<file path="src/rtl/neuron_pkg.sv">
// Shared types and widths for the perceptron sample sequencer and its buffer.
package neuron_pkg;

    localparam int X_W      = 7;
    localparam int T_W      = 2;
    localparam int N_W      = 32;
    localparam int SAMPLE_W = 2 * X_W + T_W;

    typedef enum logic [2:0] {
        IDLE,
        START,
        WAIT_REQ,
        SERVE,
        WAIT_REL,
        TIMEOUT
    } state_e;

    typedef struct packed {
        logic [X_W-1:0] x1;
        logic [X_W-1:0] x2;
        logic [T_W-1:0] t;
    } sample_t;

endpackage

</file>
<file path="src/rtl/neuron_sample_buffer.sv">
// Host-loaded sample register file: one synchronous write port, one combinational read port.
module neuron_sample_buffer
    import neuron_pkg::*;
#(
    parameter int DEPTH = 64,
    parameter int AW    = 6
) (
    input  logic                clk_i,
    input  logic                rst_ni,
    input  logic                we_i,
    input  logic [AW-1:0]       waddr_i,
    input  logic [SAMPLE_W-1:0] wdata_i,
    input  logic [AW-1:0]       raddr_i,
    output logic [SAMPLE_W-1:0] rdata_o
);

    logic [SAMPLE_W-1:0] mem_q [DEPTH];

    // The clear wipes every entry so a reset run never sees stale samples.
    always_ff @(posedge clk_i or negedge rst_ni) begin
        if (!rst_ni) begin
            for (int i = 0; i < DEPTH; i++) begin
                mem_q[i] <= '0;
            end
        end else if (we_i && (int'(waddr_i) < DEPTH)) begin
            mem_q[waddr_i] <= wdata_i;
        end
    end

    assign rdata_o = mem_q[raddr_i];

endmodule

</file>
<file path="src/rtl/neuron_sample_sequencer.sv">
// Feeds buffered training samples to the Neuron on request and sequences a full training run.
module neuron_sample_sequencer
    import neuron_pkg::*;
#(
    parameter int DEPTH      = 64,
    parameter int AW         = 6,
    parameter int EW         = 8,
    parameter int MAX_EPOCHS = 200
) (
    input  logic           clk,
    input  logic           rst,
    input  logic           wr_en,
    input  logic [AW-1:0]  wr_addr,
    input  logic [X_W-1:0] wr_x1,
    input  logic [X_W-1:0] wr_x2,
    input  logic [T_W-1:0] wr_t,
    input  logic [AW:0]    cfg_n,
    input  logic           go,
    output logic           n_start,
    output logic           n_clear,
    output logic [N_W-1:0] n_count,
    output logic [X_W-1:0] n_x1,
    output logic [X_W-1:0] n_x2,
    output logic [T_W-1:0] n_t,
    output logic           n_dataReady,
    input  logic           n_requestFlag,
    input  logic           n_done,
    output logic           busy,
    output logic           finished,
    output logic           timeout,
    output logic           cfg_err,
    output logic [EW-1:0]  epoch_count
);

    localparam logic [AW:0]   DEPTH_C = (AW + 1)'(DEPTH);
    localparam logic [AW:0]   ONE_N   = (AW + 1)'(1);
    localparam logic [EW-1:0] MAX_E   = EW'(MAX_EPOCHS);

    state_e          state_q;
    logic [AW-1:0]   idx_q,   idx_d;
    logic [EW-1:0]   epoch_q, epoch_d;
    logic [AW:0]     cfg_q;
    logic            start_q, clear_q, ready_q, busy_q;
    logic            finished_q, timeout_q, cfg_err_q;
    logic [X_W-1:0]  x1_q, x2_q;
    logic [T_W-1:0]  t_q;
    logic            last_idx, hit_limit, cfg_ok, buf_we;
    logic [SAMPLE_W-1:0] rd_raw;
    sample_t         rd_s;

    assign buf_we = wr_en && (state_q == IDLE);
    assign cfg_ok = (cfg_n != '0) && (cfg_n <= DEPTH_C);

    neuron_sample_buffer #(
        .DEPTH (DEPTH),
        .AW    (AW)
    ) u_buf (
        .clk_i   (clk),
        .rst_ni  (rst),
        .we_i    (buf_we),
        .waddr_i (wr_addr),
        .wdata_i ({wr_x1, wr_x2, wr_t}),
        .raddr_i (idx_q),
        .rdata_o (rd_raw)
    );

    assign rd_s = sample_t'(rd_raw);

    // Index and epoch advance computed once here; the FSM commits them when leaving SERVE.
    always_comb begin
        last_idx  = ({1'b0, idx_q} == (cfg_q - ONE_N));
        idx_d     = idx_q + AW'(1);
        epoch_d   = epoch_q;
        hit_limit = 1'b0;
        if (last_idx) begin
            idx_d     = '0;
            epoch_d   = epoch_q + EW'(1);
            hit_limit = (epoch_d == MAX_E);
        end
    end

    always_ff @(posedge clk or negedge rst) begin
        if (!rst) begin
            state_q    <= IDLE;
            idx_q      <= '0;
            epoch_q    <= '0;
            cfg_q      <= '0;
            start_q    <= 1'b0;
            clear_q    <= 1'b0;
            ready_q    <= 1'b0;
            busy_q     <= 1'b0;
            finished_q <= 1'b0;
            timeout_q  <= 1'b0;
            cfg_err_q  <= 1'b0;
            x1_q       <= '0;
            x2_q       <= '0;
            t_q        <= '0;
        end else begin
            start_q <= 1'b0;
            clear_q <= 1'b0;
            ready_q <= 1'b0;
            unique case (state_q)
                IDLE: begin
                    if (go) begin
                        if (cfg_ok) begin
                            cfg_q      <= cfg_n;
                            epoch_q    <= '0;
                            idx_q      <= '0;
                            finished_q <= 1'b0;
                            timeout_q  <= 1'b0;
                            cfg_err_q  <= 1'b0;
                            start_q    <= 1'b1;
                            busy_q     <= 1'b1;
                            state_q    <= START;
                        end else begin
                            cfg_err_q  <= 1'b1;
                        end
                    end
                end
                START: state_q <= WAIT_REQ;
                WAIT_REQ: begin
                    // Done wins over a coincident request so no sample leaks after completion.
                    if (n_done) begin
                        finished_q <= 1'b1;
                        busy_q     <= 1'b0;
                        state_q    <= IDLE;
                    end else if (n_requestFlag) begin
                        x1_q    <= rd_s.x1;
                        x2_q    <= rd_s.x2;
                        t_q     <= rd_s.t;
                        ready_q <= 1'b1;
                        state_q <= SERVE;
                    end
                end
                SERVE: begin
                    idx_q   <= idx_d;
                    epoch_q <= epoch_d;
                    if (hit_limit) begin
                        clear_q   <= 1'b1;
                        timeout_q <= 1'b1;
                        state_q   <= TIMEOUT;
                    end else begin
                        state_q   <= WAIT_REL;
                    end
                end
                WAIT_REL: begin
                    if (n_done) begin
                        finished_q <= 1'b1;
                        busy_q     <= 1'b0;
                        state_q    <= IDLE;
                    end else if (!n_requestFlag) begin
                        state_q    <= WAIT_REQ;
                    end
                end
                TIMEOUT: begin
                    busy_q  <= 1'b0;
                    state_q <= IDLE;
                end
                default: begin
                    busy_q  <= 1'b0;
                    state_q <= IDLE;
                end
            endcase
        end
    end

    assign n_start     = start_q;
    assign n_clear     = clear_q;
    assign n_dataReady = ready_q;
    assign n_count     = {{(N_W - AW - 1){1'b0}}, cfg_q};
    assign n_x1        = x1_q;
    assign n_x2        = x2_q;
    assign n_t         = t_q;
    assign busy        = busy_q;
    assign finished    = finished_q;
    assign timeout     = timeout_q;
    assign cfg_err     = cfg_err_q;
    assign epoch_count = epoch_q;

endmodule

</file>
<file path="config.mk">
export PLATFORM = ihp-sg13g2
export DESIGN_NAME = neuron_sample_sequencer
export DESIGN_NICKNAME = d
export VERILOG_FILES = /design/src/rtl/neuron_pkg.sv /design/src/rtl/neuron_sample_buffer.sv /design/src/rtl/neuron_sample_sequencer.sv
export SDC_FILE = /design/constraint.sdc
export NUM_CORES = 2
export LEC_CHECK = 0
export BUFFER_PORTS_ARGS = -buffer_cell sg13g2_buf_4
export CORE_ASPECT_RATIO = 1.5
export CORE_MARGIN = 25
export CORE_UTILIZATION = 45
export CTS_BUF_LIST = sg13g2_buf_4
export DETAILED_ROUTE_END_ITERATION = 8
export SLEW_MARGIN = 40
export SYNTH_ARGS = -nofsm -noshare
export SYNTH_HDL_FRONTEND = slang
export SYNTH_HIERARCHICAL = 1
export SYNTH_SLANG_ARGS = --single-unit
</file>
<file path="constraint.sdc">
create_clock -name clk -period 1.8 [get_ports clk]
set_input_delay 0.18 -clock clk [delete_from_list [all_inputs] [get_ports clk]]
set_output_delay 0.18 -clock clk [all_outputs]
set_load 0.05 [all_outputs]
</file>
==> results.sh <==
export IMPL_power_density_nw_per_um2=633
export IMPL_pre_cts_ws_ns=-0.192
export IMPL_regToRegSetupSlack_ns=-0.04
export IMPL_critical_path_arrival_ns=2.37
export IMPL_ports_placed_on_the_boundary=98
export IMPL_critical_path_startpoint_type="flip-flop"
export IMPL_synthesis_area_per_instance_um2=28.4
export IMPL_die_area_um2=256000
export IMPL_postSynth_topFlopCell="dfrbpq_1"
export IMPL_tightest_slew_ns=0.436
export IMPL_worst_endpoint_required_ns=2.33
export IMPL_fin_skew_ns=0.0280
export IMPL_layout_nets=4117
export IMPL_grt_ovfl_total=0
export IMPL_cts_inserted_buffers=217
export IMPL_route_final_wire_length_um=192000
export IMPL_min_delay_path_depth=5
export IMPL_detailedPlacementHpwl_um=146000
export IMPL_ctsHtreeMaxLevel=5
export IMPL_end_kind="flip-flop"
export IMPL_floorplan_die_width_um=421
export IMPL_cpMaxStageDelayCell="a221oi_1"
export IMPL_synth_cell_types=40
export IMPL_synth_warnings=4
export IMPL_via_count=29972
export IMPL_failed_checks="fanout limit, setup timing"
export IMPL_final_setup_viol_count=1
export IMPL_period_minus_slack_ns=1.84
export IMPL_number_of_buffers_and_inverters_on_the_critical_path=2
export IMPL_vdd_ir_drop_max_v=0.00880
export IMPL_final_hold_viol_count=0
export IMPL_tritoncts_clock_tree="done"
export IMPL_pin_count_of_the_biggest_net_entering_global_routing=17
export IMPL_hold_start="n_requestFlag"
export IMPL_cpPeakStageDelay_ns=0.35
export IMPL_final_hold_slack_ns=0.151
export IMPL_regToRegStartpoint="idx_q[4]"
export IMPL_netlist_area_um2=93100
export IMPL_synth_sequential_area_ratio=0.563
export IMPL_die_height_um=607
export IMPL_unrepaired_setup_endpoints_after_global_routing="yes"
export IMPL_final_antenna_net_count=0
export IMPL_drc=0
export IMPL_fin_crit_sh=1.02
export IMPL_synth_mux_area_frac=0.325
export IMPL_post_synth_inst_count=3282
export IMPL_crit_path_max_fanout=8
export IMPL_core_area_um2=205000
export IMPL_synth_largest_type_area_fraction=0.563
export IMPL_cap_violations=0
export IMPL_grtUsageTotal=0.0958
export IMPL_drtPass1Iterations=5
export IMPL_synth_seq_cells=1071
export IMPL_layout_cells_most_common_list="dfrbpq_1 (1068), mux2_1 (1064), buf_1 (482), buf_4 (356), mux4_1 (285)"
export IMPL_avgRoutedWirePerCell_um=46.0
export IMPL_longest_clk_path_bufs=4
export IMPL_initial_antenna_violation_count=1
export IMPL_combinational_family_with_the_most_area_after_synthesis="multiplexers"
export IMPL_cts_sinks=1071
export IMPL_post_layout_total_power_uw=65300
export IMPL_fmax_mhz=542
export IMPL_worstPathCellList="buf_1 > and2_1 > buf_2 > a221oi_1 > o21ai_1 > nand2_1 > mux2_1"
export IMPL_complex_gate_fraction_of_the_synthesized_area=0.0168
export IMPL_drive_gt1_frac=0.169
export IMPL_cts_reportedPaths_clkPinSlew_ns=0.05
export IMPL_critical_path_top_delay_family="compound AO/OA/AOI/OAI gates"
export IMPL_leakagePower_uw=7.09
export IMPL_synth_xor_xnor_area_share=0.000624
export IMPL_r2r_end="n_x2[0]"
export IMPL_layout_commonest_cell="dfrbpq_1"
export IMPL_clock_latency_ns=0.67
export IMPL_dr_first_iter_drc_count=1501
export IMPL_run_status="finished, violations left"
export IMPL_port_buffers=72
export IMPL_timing_reg2reg_worst_path_depth=7
export IMPL_initial_utilization=0.455
export IMPL_tapCellCount=0
export IMPL_synthToLayoutAreaGrowth_pct=10.6
export IMPL_synth_top_cells_by_area="dfrbpq_1 (56%), mux2_1 (21%), mux4_1 (12%)"
export IMPL_post_synthesis_cell_type_with_the_largest_combined_area="dfrbpq_1"
export IMPL_hold_class="input pin to flip-flop"
export IMPL_timing_max_slew_rel_slack=0.826
export IMPL_viasPerCell=7.17
export IMPL_setup_total_negative_slack_ns=-0.0433
export IMPL_final_count_of_pins_violating_max_slew=0
export IMPL_core_rowCount=146
export IMPL_place_congestion=0.511
export IMPL_hold_path_endpoint="state_q[1]"
export IMPL_drv_fanout=1
export IMPL_clockRootBuffer="buf_4"
export IMPL_wire_length_of_the_first_global_routing_pass_um=277000
export IMPL_crit_type="flip-flop to flip-flop"
export IMPL_post_synthesis_share_of_cell_area_spent_on_and_or_nand_and_nor_gates=0.0276
export IMPL_via_count_of_the_first_global_routing_pass=32869
export IMPL_fillCellCount=10583
export IMPL_fin_worst_setup_slack_ns=-0.0433
cell families after synthesis:
group,Yosys count
buffers and inverters,411
AO/OA/AOI/OAI,157
AND/OR/NAND/NOR,286
flip-flops,1071
XOR/XNOR,4
multiplexers,1352
other,1
area by class of cell:
cell class,instances,area [um2],area share
clock inverter,89,537,0.00521
tie,25,181,0.00176
timing repair buffer,951,12000,0.116
sequential,1071,52500,0.509
clock buffer,225,3270,0.0317
inverter,17,92.5,0.000898
multi-input combinational,1799,34500,0.335
antenna,1,5.44,0.0000528
what timing repair did:
item,CTS,global route
gates resized for setup,22,31
pin swaps,7,22
setup endpoints to repair,46,255
hold buffers,37,8
endpoints found under the hold margin,437,18
setup buffers,4,11
metal layers:
layer | global-route usage | vias up | share of wire | wire length [um]
Metal3 | 0.150 | 365 | 0.43 | 83100
Metal4 | 0.00240 | 11 | 0.021 | 3970
Metal5 | 0 | - | 0.00050 | 96
Metal1 | - | 14880 | - | -
Metal2 | 0.239 | 14716 | 0.55 | 105000
through the flow:
stage / std cells / utilization / area [um2]
after floorplan: 3306 / - / 93300
after global placement: 3804 / 0.479 / 97900
after detailed placement: 3804 / 0.479 / 97900
after CTS: 4159 / 0.501 / 103000
after global routing: 4177 / 0.504 / 103000
final: 4178 / 0.504 / 103000
synthesized netlist by cell type, types with 4 or more instances:
library cell / count
nand3_1: 20
mux4_1: 285
nand2b_1: 58
nor4_1: 7
and2_1: 11
nand3b_1: 4
inv_1: 17
a221oi_1: 11
a21o_1: 9
buf_16: 8
o21ai_1: 70
buf_4: 67
nor2_1: 76
or2_1: 11
nor2_2: 7
a21oi_1: 41
buf_1: 146
a22oi_1: 25
buf_8: 149
buf_2: 24
and3_1: 4
nand2_1: 36
nand4_1: 11
or3_1: 4
nor3_1: 8
dfrbpq_1: 1071
nor2b_1: 16
mux2_1: 1064
worst max path at each step:
| stage | startpoint | end | slack [ns] | cells past startpoint |
|---|---|---|---|---|
| 2_1_floorplan | state_q[2] | u_buf/mem_q[661] | 0.38 | 11 |
| 3_3_place_gp | idx_q[1] | n_x2[0] | -0.20 | 10 |
| 3_5_place_dp | idx_q[1] | n_x2[0] | -0.19 | 10 |
| 4_1_cts | idx_q[2] | n_x2[0] | -0.03 | 10 |
| 5_1_grt | idx_q[2] | n_x1[4] | -0.12 | 11 |
| 6_report | idx_q[4] | n_x2[0] | -0.04 | 7 |
worst min-delay path, cell delays in order:
cell,delay [ns]
dlygate4sd3_1,0.35
buf_4,0.10
inv_1,0.04
nand3_1,0.04
o21ai_1,0.05
power by group:
| group | switching, uW | internal (uW) |
|---|---|---|
| logic | 5880 | 9000 |
| clock network | 5810 | 4790 |
| registers | 1690 | 38100 |
| total | 13400 | 51900 |
sequential cells by signal (all words and copies together), names as in the netlist:
| name | count |
|---|---|
| u_buf/mem_q | 1024 |
| epoch_count | 8 |
| cfg_q | 7 |
| n_x1 | 7 |
| n_x2 | 7 |
| idx_q | 6 |
| state_q | 3 |
| n_t | 2 |
| busy | 1 |
| cfg_err | 1 |
| finished | 1 |
| n_clear | 1 |
| n_dataReady | 1 |
| n_start | 1 |
| timeout | 1 |
Power figures use the tool's default switching activity.
